<file path="config.mk">
export PLATFORM = ihp-sg13g2
export DESIGN_NAME = l2_dfp_burst_adapter
export DESIGN_NICKNAME = d
export VERILOG_FILES = /design/src/rtl/cache_types.sv /design/src/rtl/l2_dfp_burst_adapter.sv
export SDC_FILE = /design/constraint.sdc
export NUM_CORES = 1
export LEC_CHECK = 0
export BUFFER_PORTS_ARGS = -buffer_cell sg13g2_buf_4
export CAP_MARGIN = 0
export CORE_MARGIN = 24
export CORE_UTILIZATION = 53
export CTS_BUF_LIST = sg13g2_buf_4 sg13g2_buf_8 sg13g2_buf_16
export CTS_CLUSTER_DIAMETER = 40
export DETAILED_ROUTE_END_ITERATION = 12
export GPL_TIMING_DRIVEN = 1
export PLACE_DENSITY = 0.83
export SLEW_MARGIN = 0
export SYNTH_ARGS = -nofsm -noshare
export SYNTH_HDL_FRONTEND = slang
export SYNTH_SLANG_ARGS = --single-unit
</file>
<file path="constraint.sdc">
create_clock -name clk -period 1.6 [get_ports clk]
set_input_delay 0.16 -clock clk [delete_from_list [all_inputs] [get_ports clk]]
set_output_delay 0.16 -clock clk [all_outputs]
set_load 0.1 [all_outputs]
</file>
<file path="src/rtl/cache_types.sv">
// Shared cache-subsystem types: DFP adapter state encoding and default widths.
package cache_types;

  localparam int unsigned DFP_BEAT_WIDTH = 64;
  localparam int unsigned DFP_LINE_WIDTH = 256;

  typedef enum logic [2:0] {
    IDLE,
    WRITE,
    READ_CMD,
    READ_DATA,
    RESP
  } dfp_adapter_state_t;

endpackage

</file>
<file path="src/rtl/l2_dfp_burst_adapter.sv">
// L2 line-request to burst-memory adapter: splits a cacheline write into
// ready-qualified beats and assembles read beats back into a line.
module l2_dfp_burst_adapter
  import cache_types::*;
#(
  parameter int unsigned BEAT_WIDTH = DFP_BEAT_WIDTH,
  parameter int unsigned LINE_WIDTH = DFP_LINE_WIDTH
) (
  input  logic                  clk,
  input  logic                  rst,
  input  logic [31:0]           dfp_addr,
  input  logic                  dfp_read,
  input  logic                  dfp_write,
  input  logic [LINE_WIDTH-1:0] dfp_wdata,
  output logic [LINE_WIDTH-1:0] dfp_rdata,
  output logic                  dfp_resp,
  output logic [31:0]           bmem_addr,
  output logic                  bmem_read,
  output logic                  bmem_write,
  output logic [BEAT_WIDTH-1:0] bmem_wdata,
  input  logic                  bmem_ready,
  input  logic [BEAT_WIDTH-1:0] bmem_rdata,
  input  logic                  bmem_rvalid
);

  localparam int unsigned BEATS       = LINE_WIDTH / BEAT_WIDTH;
  localparam int unsigned CNT_W       = (BEATS > 1) ? $clog2(BEATS) : 1;
  localparam int unsigned OFFSET_BITS = $clog2(LINE_WIDTH / 8);
  localparam logic [31:0] LINE_MASK   = ~((32'd1 << OFFSET_BITS) - 32'd1);
  localparam logic [CNT_W-1:0] LAST_BEAT = CNT_W'(BEATS - 1);

  typedef logic [BEATS-1:0][BEAT_WIDTH-1:0] line_t;

  dfp_adapter_state_t state_q, state_d;
  logic [CNT_W-1:0]   cnt_q, cnt_d;
  logic [31:0]        addr_q, addr_d;
  line_t              wline_q, wline_d;
  line_t              rline_q, rline_d;
  // Set for the cycle right after RESP so the still-held request level is not re-accepted.
  logic               block_q;

  // State, counter, address latch and line buffers.
  always_ff @(posedge clk or negedge rst) begin
    if (!rst) begin
      state_q <= IDLE;
      cnt_q   <= '0;
      addr_q  <= '0;
      wline_q <= '0;
      rline_q <= '0;
      block_q <= 1'b0;
    end else begin
      state_q <= state_d;
      cnt_q   <= cnt_d;
      addr_q  <= addr_d;
      wline_q <= wline_d;
      rline_q <= rline_d;
      block_q <= (state_q == RESP);
    end
  end

  // Next-state, datapath updates and command outputs.
  always_comb begin
    state_d    = state_q;
    cnt_d      = cnt_q;
    addr_d     = addr_q;
    wline_d    = wline_q;
    rline_d    = rline_q;
    bmem_read  = 1'b0;
    bmem_write = 1'b0;
    bmem_wdata = '0;
    dfp_resp   = 1'b0;

    unique case (state_q)
      IDLE: begin
        if (!block_q) begin
          if (dfp_write) begin
            addr_d  = dfp_addr & LINE_MASK;
            wline_d = dfp_wdata;
            cnt_d   = '0;
            state_d = WRITE;
          end else if (dfp_read) begin
            addr_d  = dfp_addr & LINE_MASK;
            state_d = READ_CMD;
          end
        end
      end
      WRITE: begin
        bmem_write = 1'b1;
        bmem_wdata = wline_q[cnt_q];
        if (bmem_ready) begin
          if (cnt_q == LAST_BEAT) state_d = RESP;
          else                    cnt_d   = cnt_q + CNT_W'(1);
        end
      end
      READ_CMD: begin
        bmem_read = 1'b1;
        if (bmem_ready) begin
          cnt_d   = '0;
          state_d = READ_DATA;
        end
      end
      READ_DATA: begin
        if (bmem_rvalid) begin
          rline_d[cnt_q] = bmem_rdata;
          if (cnt_q == LAST_BEAT) state_d = RESP;
          else                    cnt_d   = cnt_q + CNT_W'(1);
        end
      end
      RESP: begin
        dfp_resp = 1'b1;
        state_d  = IDLE;
      end
      default: state_d = IDLE;
    endcase
  end

  assign bmem_addr = addr_q;
  assign dfp_rdata = rline_q;

endmodule

</file>
==> reports/metrics.yaml, run 1 <==
layout:
  layout_common_cells: "670 x buf_4, 542 x dfrbpq_1, 540 x mux2_1"
  syn_to_final_growth_pct: 51.84
  drive_gt1_share_pct: 37.02
  fill_cells: 1896
  antenna_cells: 0
  multi_input_area_mm2: 0.01317
  final_common_cell: "buf_4"
  fin_cells: 2647
  seq_area_mm2: 0.02670
  final_nets: 2943
placement:
  io_buffers: 702
  place_ws_ns: 0.07849
  dp_hpwl_um: 85660
  dp_cells: 2209
  gpl.final_weighted_congestion: 0.6355
clock_tree:
  cts_buffers: 111
  cts.path.max_buffers: 3
  clock_sinks: 545
  cts_tree: "built"
  htreeDepth: 4
  cts_root_buf: "buf_16"
  clk_pin_slew_ns: 0.02
  clock_latency_ns: 0.34
detailed_routing:
  dr.pass1.iters: 5
  first_iter_violations: 1571
  viasPerCell: 7.145
  wirelength_um: 147100
  postRouteAntennaNets: 0
  wl_per_cell_um: 55.56
  num_vias: 18910
  drt_drc_violations_left: 0
sta:
  period_minus_slack_ns: 1.528
  tns_ns: 0
  fmax_mhz: 654.4
  period_share_pct: 95.50
  finClkSkew_ns: 0.01838
  finalSetupViolCount: 0
  setup_ws_ns: 0.07196
  hold_ws_ns: 0.03194
  drv_slew: 0
  worst_pin_slew_ns: 0.3033
  drv_fanout: 1
  slew_headroom_pct: 87.90
  hold_violations: 0
synthesis:
  synth-seq-cells: 545
  netlist_instances: 1348
  yosysSeqAreaShare_pct: 63.53
  yosys_warnings: 1
  synth.distinct_cells: 24
  netlist_area_mm2: 0.04203
  postSynthAreaPerCell_um2: 31.18
setup_path:
  worstSetupStartpointType: "register"
  crit_type: "register to register"
  critPathCaptureType: "register"
  arrival_ns: 1.74
  crit_path_max_fanout: 8
  cp.required_ns: 1.81
pwr:
  powerDensity_mw_per_mm2: 1309
  switching_power_mw: 31.28
  power.total_mw: 83.54
  internal-power_mw: 52.26
  clkPwrFrac_pct: 20.7
  seq_power_share_pct: 37.1
  ir_drop_v: 0.01380
  p_leak_nw: 1764
  p_comb_share_pct: 42.1
  p_sw_share_pct: 37.45
min_path:
  hp-class: "input pin to register"
floorplan:
  core_area_mm2: 0.07762
  dieArea_mm2: 0.1086
  fp.dieH_um: 329.6
  taps: 0
  die_width_um: 329.6
  io_pins: 713
  row_count: 73
  initial_core_util_pct: 54.15
global_routing:
  antenna_found_initial: 1
  grt_pass1_wl_um: 192300
  grt-ovfl-total: 0
  grt_use_total_pct: 16.38
  grt_pass1_vias: 18950
  grt_max_degree: 17
run:
  max_cap_violations: 0
run_status:
  outcome: "finished with violations"
  violations: "max-fanout violations"
==> cell usage after synthesis <==
cell / count / share of area [%]
mux2_1: 540 / 23
buf_2: 13 / 0.28
nand2_1: 3 / 0.052
dfrbpq_1: 545 / 64
buf_8: 40 / 2.2
tielo: 1 / 0.017
mux4_1: 64 / 5.8
buf_1: 13 / 0.22
inv_1: 7 / 0.091
nor3_1: 4 / 0.086
and2_1: 68 / 1.5
a221oi_1: 2 / 0.069
nor2b_2: 1 / 0.030
buf_16: 18 / 1.9
nor2_1: 2 / 0.035
o21ai_1: 1 / 0.022
a22oi_1: 1 / 0.026
buf_4: 11 / 0.38
nor2_2: 1 / 0.026
a21oi_1: 4 / 0.086
nor3_2: 4 / 0.16
nand3_1: 1 / 0.022
nor2b_1: 3 / 0.065
and4_1: 1 / 0.035
==> kinds of logic (layout without fill, tap and decap cells) <==
kind of cell	count (synthesis)	in the layout	synth area share (%)
multiplexers	604	604	29.12
flip-flops	545	545	63.53
buffers and inverters	102	1397	5.163
AND/OR/NAND/NOR	88	88	1.973
AO/OA/AOI/OAI	8	8	0.2028
other	1	5	0.01727
==> stage by stage <==
step	utilization (%)	instance area [um^2]
floorplan	-	42060
global placement	67.79	52620
detailed placement	67.80	52620
CTS	81.72	63430
global route	82.22	63810
finish	82.22	63810
==> layout make-up <==
| type | count | area share, % |
|---|---|---|
| sequential | 545 | 41.85 |
| timing repair buffer | 1215 | 27.74 |
| multi-input combinational | 700 | 20.63 |
| clock buffer | 138 | 9.229 |
| clock inverter | 37 | 0.4322 |
| inverter | 7 | 0.05971 |
| tie | 5 | 0.05686 |
==> per-layer routing <==
| metal | up-vias | wire length (um) | GRT usage [%] |
|---|---|---|---|
| Metal3 | 1048 | 62230 | 24.71 |
| Metal1 | 7956 | - | - |
| Metal2 | 9894 | 75790 | 41.74 |
| Metal5 | - | 55 | 0 |
| Metal4 | 14 | 8985 | 0.8956 |
==> power by group through the flow <==
stage          clock, mW  sequential (mW)  combinational, mW
3_5_place_dp           0             30.2               31.8
4_1_cts             16.9             30.4               33.5
3_3_place_gp           0             30.0               31.5
6_report            17.3             31.0               35.2
2_1_floorplan          0             40.4               12.6
5_1_grt             17.7             31.4               35.9
==> final timing paths <==
kind | startpoint | slack (ns) | to | cells past startpoint
max | state_q[0]$_DFFE_PN0P_ | 0.07 | dfp_rdata[64]$_DFFE_PN0P_ | 9
min in group asynchronous | rst | 0.09 | wline_q[51]$_DFFE_PN0P_ | 1
min reg2reg | state_q[0]$_DFFE_PN0P_ | 0.30 | block_q$_DFF_PN0_ | 1
max in group asynchronous | rst | 0.65 | dfp_rdata[9]$_DFFE_PN0P_ | 6
min | dfp_wdata[221] | 0.03 | wline_q[221]$_DFFE_PN0P_ | 2
max reg2reg | state_q[0]$_DFFE_PN0P_ | 0.07 | dfp_rdata[64]$_DFFE_PN0P_ | 9
==> registers in the layout, summed over array words and instances, names as in the netlist <==
register / flops
cnt_q: 2
state_q: 3
block_q: 1
bmem_addr: 27
wline_q: 256
dfp_rdata: 256
==> repair_timing <==
item,in CTS,in global routing
endpoints found under the hold margin,324,5
resized for setup,62,45
pin swaps,1,2
setup buffers,2,2
endpoints found under the setup margin,64,165
hold buffers,254,5
==> worst max-delay path, cell delays in order (launching register included) <==
cell and delay [ns]:
dfrbpq_2 0.21, nor2b_2 0.14, buf_2 0.13, nand3_1 0.09
buf_4 0.11, nor3_2 0.09, buf_8 0.12, buf_8 0.10
buf_1 0.18, mux2_1 0.23
Note: power is estimated with default switching activity, not from simulation.
==> inputs of run 2 (changes only) <==
--- a/config.mk
+++ b/config.mk
@@ -8,12 +8,12 @@
 export BUFFER_PORTS_ARGS = -buffer_cell sg13g2_buf_4
 export CAP_MARGIN = 0
 export CORE_MARGIN = 24
-export CORE_UTILIZATION = 53
+export CORE_UTILIZATION = 45
 export CTS_BUF_LIST = sg13g2_buf_4 sg13g2_buf_8 sg13g2_buf_16
 export CTS_CLUSTER_DIAMETER = 40
 export DETAILED_ROUTE_END_ITERATION = 12
 export GPL_TIMING_DRIVEN = 1
-export PLACE_DENSITY = 0.83
+export PLACE_DENSITY = 0.74
 export SLEW_MARGIN = 0
 export SYNTH_ARGS = -nofsm -noshare
 export SYNTH_HDL_FRONTEND = slang
==> run 2 against run 1 <==
  * The run still ends with max-fanout violations unresolved
  * Utilization shrank 11 points
  * Clock skew decreased by 0.0057 ns
  * Non-clock buffer count is 100 higher
  * Clock power up 11%
  * Sequential share of layout area decreased by 1.5 points
  * Combinational power barely moved
  * First-iteration DRC count decreased by 21%
  * Total power grew 2.0%
  * Die area rose by 15%
  * Setup slack got worse by 0.0056 ns
  * Critical path type is now register to primary output
  * Largest power group unchanged
==> reports/metrics.yaml, run 2 (synthesis results as in run 1) <==
layout:
  drive_gt1_share_pct: 36.68  # -0.34 points
  final_common_cell: "buf_4"
  fin_cells: 2778  # +4.9%
  syn_to_final_growth_pct: 57.52
  fin_util_pct: 71.71  # -11 points
  fill_cells: 3005  # +58%
  final_nets: 3049  # +3.6%
  antenna_cells: 0  # unchanged
  layout_common_cells: "687 x buf_4, 542 x dfrbpq_1, 540 x mux2_1"
pwr:
  ir_drop_v: 0.02005  # +45%
  switching_power_mw: 31.24  # -0.14%
  internal-power_mw: 53.99  # +3.3%
  clkPwrFrac_pct: 22.5  # +1.8 points
  p_leak_nw: 2563  # +45%
  powerDensity_mw_per_mm2: 1287  # -1.7%
  p_comb_share_pct: 41.3  # -0.8 points
  p_sw_share_pct: 36.65  # -0.79 points
  seq_power_share_pct: 36.2  # -0.9 points
  power.total_mw: 85.23  # +2.0%
min_path:
  hp-class: "input pin to asynchronous set/reset pin"
setup_path:
  crit_type: "register to primary output"
  cpLargestDelayFamily: "buffers and inverters"
  critPathCaptureType: "primary output"
  crit_start: "cnt_q[0]$_DFFE_PN0P_"
  timing.rr.start: "state_q[2]$_DFFE_PN0P_"
  crit_end: "bmem_wdata[63]"
  ff2ff_setup_slack_ns: 0.07  # about the same
  crit_cells: 5  # -4
  crit_slowest_cell: "mux4_1"
  cp_cell_sequence: "buf_16 -> buf_2 -> mux4_1 -> and2_2 -> buf_8"
  crit_path_max_fanout: 7  # -1
  cp.required_ns: 1.44  # -0.37 ns
  reg2regPathDepth: 8  # -1
  arrival_ns: 1.37  # -0.37 ns
  critPathBufInv: 3  # -2
  reg2reg_to: "wline_q[28]$_DFFE_PN0P_"
  critPathMaxStageDelay_ns: 0.31  # +0.08 ns
  worstSetupStartpointType: "register"
sta:
  worst_pin_slew_ns: 0.3545  # +0.05116 ns
  slew_headroom_pct: 85.86  # -2.0 points
  period_minus_slack_ns: 1.534  # +0.005613 ns
  hold_violations: 0  # unchanged
  finalSetupViolCount: 0  # unchanged
  finClkSkew_ns: 0.01263  # -0.005748 ns
  period_share_pct: 95.85  # +0.35 points
  rsz0062_at_grt: "true"
  drv_slew: 0  # unchanged
  hold_ws_ns: 0.09044  # +0.05850 ns
  fmax_mhz: 652.0  # -0.37%
  setup_ws_ns: 0.06635  # -0.005613 ns
  drv_fanout: 1  # unchanged
global_routing:
  grt_max_degree: 17  # unchanged
  grt_pass1_vias: 19320  # +1.9%
  grt-ovfl-total: 0  # unchanged
  grt_pass1_wl_um: 191400  # -0.48%
  grt_use_total_pct: 14.00  # -2.4 points
  antenna_found_initial: 0  # -1
run_status:
  outcome: "finished with violations"
  violations: "max-fanout violations"
clock_tree:
  htreeDepth: 4  # unchanged
  clock_sinks: 545  # unchanged
  cts_buffers: 117  # +5.4%
  cts_tree: "built"
  clock_latency_ns: 0.35  # about the same
  cts_root_buf: "buf_16"
  cts.path.max_buffers: 3  # unchanged
  clk_pin_slew_ns: 0.02  # about the same
placement:
  dp_hpwl_um: 91970  # +7.4%
  gpl.final_weighted_congestion: 0.7044  # +11%
  place_ws_ns: -0.1034  # -0.1819 ns
  dp_cells: 2219  # +0.45%
  io_buffers: 702  # unchanged
detailed_routing:
  num_vias: 18060  # -4.5%
  postRouteAntennaNets: 0  # unchanged
  wl_metal2_um: 65070  # -14%
  wl_per_cell_um: 51.27  # -7.7%
  viasPerCell: 6.501  # -9.0%
  first_iter_violations: 1235  # -21%
  wl_metal4_um: 4161  # -54%
  drt_drc_violations_left: 0  # unchanged
  wl_metal3_um: 72990  # +17%
  wirelength_um: 142400  # -3.2%
  topRoutingLayerUsed: "Metal5"
  dr.pass1.iters: 5  # unchanged
floorplan:
  taps: 0  # unchanged
  dieArea_mm2: 0.1250  # +15%
  fp.dieH_um: 353.6  # +7.3%
  die_width_um: 353.6  # +7.3%
  initial_core_util_pct: 45.52  # -8.6 points
  row_count: 80  # +9.6%
  io_pins: 713  # unchanged
  core_area_mm2: 0.09232  # +19%
run:
  max_cap_violations: 0  # unchanged
-- run 2: cell count changes in the layout (fill, tap and decap cells not counted) --
cell	delta
buf_8	-16
and2_2	+14
inv_2	+6
buf_1	+13
buf_2	-2
dlygate4sd3_1	+88
buf_4	+17
inv_1	+5
buf_16	+20
and2_1	-14
-- run 2: layer usage --
layer | up-vias | track usage [%]
Metal3 | 658 | 26.01
Metal4 | 23 | 0.04682
Metal1 | 8196 | -
Metal5 | - | 0.02700
Metal2 | 9184 | 30.17
-- run 2: layout make-up --
type	count	area (um^2)	area share [%]
Clock buffer	158	6710	10.14
Timing Repair Buffer	1315	19170	28.96
Tie cell	5	36.29	0.05482
Clock inverter	48	346.6	0.5235
Inverter	7	38.10	0.05756
Multi-Input combinational cell	700	13190	19.93
Sequential cell	545	26700	40.34
-- run 2: per-stage QoR --
stage          setup TNS (ns)  cell area (um^2)
4_1_cts                     0             65770
2_1_floorplan               0             42060
6_report                    0             66200
3_5_place_dp           -2.431             52730
3_3_place_gp                0             52660
5_1_grt               -0.2695             66200
-- run 2: power by group through the flow --
stage | clock [mW] | sequential (mW) | combinational [mW]
6_report | 19.2 | 30.9 | 35.2
5_1_grt | 19.7 | 31.2 | 35.9
4_1_cts | 18.9 | 30.6 | 35.0
2_1_floorplan | 0 | 40.4 | 12.6
3_5_place_dp | 0 | 30.6 | 33.6
3_3_place_gp | 0 | 30.4 | 33.4
-- run 2: timing repair --
| item | in CTS | in global routing |
|---|---|---|
| pin swaps | 0 | 5 |
| hold endpoints to repair | 530 | 0 |
| resized for setup | 48 | 57 |
| gates cloned | 0 | 0 |
| hold buffers | 347 | 0 |
| setup buffers | 3 | 4 |
| endpoints found under the setup margin | 92 | 99 |
-- run 2: worst min-delay path by stage --
stage                                     endpoint  cells after the start               startpoint
final                     wline_q[233]$_DFFE_PN0P_                      1                      rst
after global routing      wline_q[233]$_DFFE_PN0P_                      1                      rst
after global placement     wline_q[66]$_DFFE_PN0P_                      1  wline_q[66]$_DFFE_PN0P_
after CTS                   state_q[1]$_DFFE_PN0P_                      4                dfp_write
after detailed placement   wline_q[53]$_DFFE_PN0P_                      1  wline_q[53]$_DFFE_PN0P_
after floorplan                  block_q$_DFF_PN0_                      0                      rst
==> inputs of run 3 (changes only) <==
--- a/config.mk
+++ b/config.mk
@@ -5,6 +5,7 @@
 export SDC_FILE = /design/constraint.sdc
 export NUM_CORES = 1
 export LEC_CHECK = 0
+export ABC_AREA = 1
 export BUFFER_PORTS_ARGS = -buffer_cell sg13g2_buf_4
 export CAP_MARGIN = 0
 export CORE_MARGIN = 24
==> run 3 against run 2 <==
  * The run still ends with max-fanout violations unresolved
  * First-iteration DRC count is 78% higher
  * Final cell count is 16% higher
  * Combinational power is 17% lower
  * Cell area is 0.72% lower
  * Sequential power is 3% lower
  * Non-clock buffer count is 33 higher
  * Area after synthesis is 3.1% lower
  * Clock skew is 0.0028 ns higher
  * Via count is 19% higher
==> reports/metrics.yaml, run 3 <==
setup_path:
  cp_common_cell: "buf_8"
  crit_type: "register to primary output"
  reg2regPathDepth: 9  # +1
  crit_start: "cnt_q[1]$_DFFE_PN0P_"
  ff2ff_setup_slack_ns: 0.07  # about the same
  cp.required_ns: 1.44  # about the same
  critPathCaptureType: "primary output"
  cp_cell_sequence: "nor2b_2 -> buf_8 -> buf_16 -> buf_1 -> a22oi_1 -> a21oi_1 -> buf_8"
  critPathMaxStageDelay_ns: 0.21  # -0.10 ns
  arrival_ns: 1.39  # +0.02 ns
  crit_slowest_cell: "dfrbpq_2"
  crit_end: "bmem_wdata[35]"
  crit_path_max_fanout: 8  # +1
  timing.rr.start: "state_q[0]$_DFFE_PN0P_"
  worstSetupStartpointType: "register"
  reg2reg_to: "wline_q[255]$_DFFE_PN0P_"
min_path:
  hp-class: "input pin to register"
synthesis:
  yosys-top-cells-area: "dfrbpq_1 66%, mux2_1 13%, o21ai_1 5.7%"
  yosysSeqAreaShare_pct: 65.57  # +2.0 points
  netlist_area_mm2: 0.04073  # -3.1%
  synth_top_cell_by_area: "dfrbpq_1"
  postSynthAreaPerCell_um2: 22.75  # -27%
  synth_top_area_share_pct: 65.57  # +2.0 points
  synth_common_cells: "545 x dfrbpq_1, 283 x mux2_1, 272 x nand2_1"
  netlist_instances: 1790  # +33%
  synth-main-ff-cell: "dfrbpq_1"
  synth.most_common_cell: "dfrbpq_1"
  synth.distinct_cells: 21  # -13%
  yosys_warnings: 1  # unchanged
  synth-seq-cells: 545  # unchanged
run:
  max_cap_violations: 0  # unchanged
floorplan:
  die_width_um: 348.8  # -1.3%
  row_count: 78  # -2.5%
  fp.dieH_um: 348.8  # -1.3%
  dieArea_mm2: 0.1217  # -2.7%
  io_pins: 713  # unchanged
  initial_core_util_pct: 45.97  # +0.44 points
  taps: 0  # unchanged
  core_area_mm2: 0.08859  # -4.0%
placement:
  dp_hpwl_um: 96520  # +4.9%
  place_ws_ns: 0.1041  # +0.2076 ns
  dp_cells: 2694  # +21%
  gpl.final_weighted_congestion: 0.6189  # -12%
  place_area_mm2: 0.05191  # -1.6%
  io_buffers: 702  # unchanged
run_status:
  outcome: "finished with violations"
  violations: "max-fanout violations"
sta:
  fmax_mhz: 647.0  # -0.78%
  rsz0062_at_grt: "true"
  drv_fanout: 1  # unchanged
  period_minus_slack_ns: 1.546  # +0.01206 ns
  worst_pin_slew_ns: 0.3036  # -0.05086 ns
  finClkSkew_ns: 0.01540  # +0.002769 ns
  slew_headroom_pct: 87.89  # +2.0 points
  hold_violations: 0  # unchanged
  drv_slew: 0  # unchanged
  finalSetupViolCount: 0  # unchanged
  tns_ns: 0  # unchanged
  period_share_pct: 96.61  # +0.75 points
  setup_ws_ns: 0.05429  # -0.01206 ns
  hold_ws_ns: 0.03389  # -0.05655 ns
layout:
  layout_common_cells: "667 x buf_4, 541 x dfrbpq_1, 302 x dlygate4sd3_1"
  fill_cells: 3010  # +0.17%
  fin_util_pct: 74.19  # +2.5 points
  fin_cells: 3222  # +16%
  final_common_cell: "buf_4"
  drive_gt1_share_pct: 33.58  # -3.1 points
  finalInstanceArea_mm2: 0.06573  # -0.72%
  syn_to_final_growth_pct: 61.39
  antenna_cells: 0  # unchanged
  final_nets: 3492  # +15%
detailed_routing:
  first_iter_violations: 2199  # +78%
  wl_metal2_um: 79110  # +22%
  viasPerCell: 6.658  # +2.4%
  topRoutingLayerUsed: "Metal5"
  wirelength_um: 143900  # +1.1%
  dr.pass1.iters: 5  # unchanged
  wl_per_cell_um: 44.67  # -13%
  wl_metal3_um: 52820  # -28%
  wl_metal4_um: 11970  # +190%
  drt_drc_violations_left: 0  # unchanged
  postRouteAntennaNets: 0  # unchanged
  num_vias: 21450  # +19%
clock_tree:
  htreeDepth: 4  # unchanged
  cts_buffers: 120  # +2.6%
  cts.path.max_buffers: 3  # unchanged
  cts_tree: "built"
  cts_root_buf: "buf_16"
  clock_latency_ns: 0.36  # about the same
  clock_sinks: 545  # unchanged
  clk_pin_slew_ns: 0.02  # about the same
global_routing:
  grt-ovfl-total: 0  # unchanged
  antenna_found_initial: 0  # unchanged
  grt_pass1_vias: 20860  # +8.0%
  grt_max_degree: 17  # unchanged
  grt_pass1_wl_um: 194000  # +1.4%
  grt_use_total_pct: 14.58  # +0.58 points
pwr:
  seq_power_share_pct: 37.9  # +1.7 points
  powerDensity_mw_per_mm2: 1199  # -6.9%
  power.total_mw: 78.79  # -7.6%
  switching_power_mw: 27.66  # -11%
  p_sw_share_pct: 35.10  # -1.6 points
  clkPwrFrac_pct: 24.8  # +2.3 points
  internal-power_mw: 51.13  # -5.3%
  ir_drop_v: 0.01565  # -22%
  p_comb_share_pct: 37.2  # -4.1 points
  p_leak_nw: 2310  # -9.9%
==> run 3: repair_timing <==
item | CTS | global route
gates resized for setup | 144 | 73
endpoints found under the hold margin | 288 | 33
hold buffers | 286 | 16
pin swaps | 5 | 30
setup buffers | 1 | 16
endpoints found under the setup margin | 65 | 63
==> run 3: how the worst min path moves through the flow <==
stage                                      end  cells past startpoint                        from
detailed placement  dfp_rdata[145]$_DFFE_PN0P_                      2  dfp_rdata[145]$_DFFE_PN0P_
global route        dfp_rdata[219]$_DFFE_PN0P_                      3              bmem_rdata[27]
finish                wline_q[100]$_DFFE_PN0P_                      2              dfp_wdata[100]
floorplan                    block_q$_DFF_PN0_                      0                         rst
CTS                    wline_q[26]$_DFFE_PN0P_                      2               dfp_wdata[26]
global placement    dfp_rdata[145]$_DFFE_PN0P_                      2  dfp_rdata[145]$_DFFE_PN0P_
==> run 3: cell type report <==
class / count / area, um^2 / area share, %
Sequential cell: 545 / 26710 / 40.63
Timing Repair Buffer: 1348 / 19300 / 29.36
Multi-Input combinational cell: 1037 / 12000 / 18.25
Clock buffer: 161 / 6889 / 10.48
Inverter: 77 / 437.3 / 0.6653
Clock inverter: 49 / 364.7 / 0.5549
Tie cell: 5 / 36.29 / 0.05521
==> run 3: power groups by stage <==
| stage | clock network (mW) | registers, mW | logic, mW |
|---|---|---|---|
| floorplan | 0 | 38.1 | 9.45 |
| finish | 19.6 | 29.9 | 29.3 |
| CTS | 19.3 | 29.5 | 27.8 |
| detailed placement | 0 | 29.5 | 26.2 |
| global placement | 0 | 29.3 | 25.8 |
| global route | 20.1 | 30.3 | 30.3 |
==> run 3: worst max-delay path: cells and delay by family, from the launching register on <==
family | cells | cell delay [ns]
compound gates | 2 | 0.23
buf+inv | 4 | 0.44
simple gates | 1 | 0.16
flops | 1 | 0.21
==> run 3: kinds of logic (layout without fill, tap and decap cells) <==
kind of cell           Yosys count  in the layout  share of synthesized area, %
muxes                          283            283                         12.61
AOI/OAI and AO/OA              451            451                         10.61
DFF                            545            545                         65.57
buffers and inverters          207           1635                         5.668
and+or+nand+nor                303            303                         5.534
other                            1              5                       0.01782
==> run 3: layer usage <==
layer | track usage, % | up-vias
Metal5 | 0 | -
Metal4 | 1.816 | 7
Metal3 | 19.28 | 1192
Metal2 | 39.50 | 10750
Metal1 | - | 9499
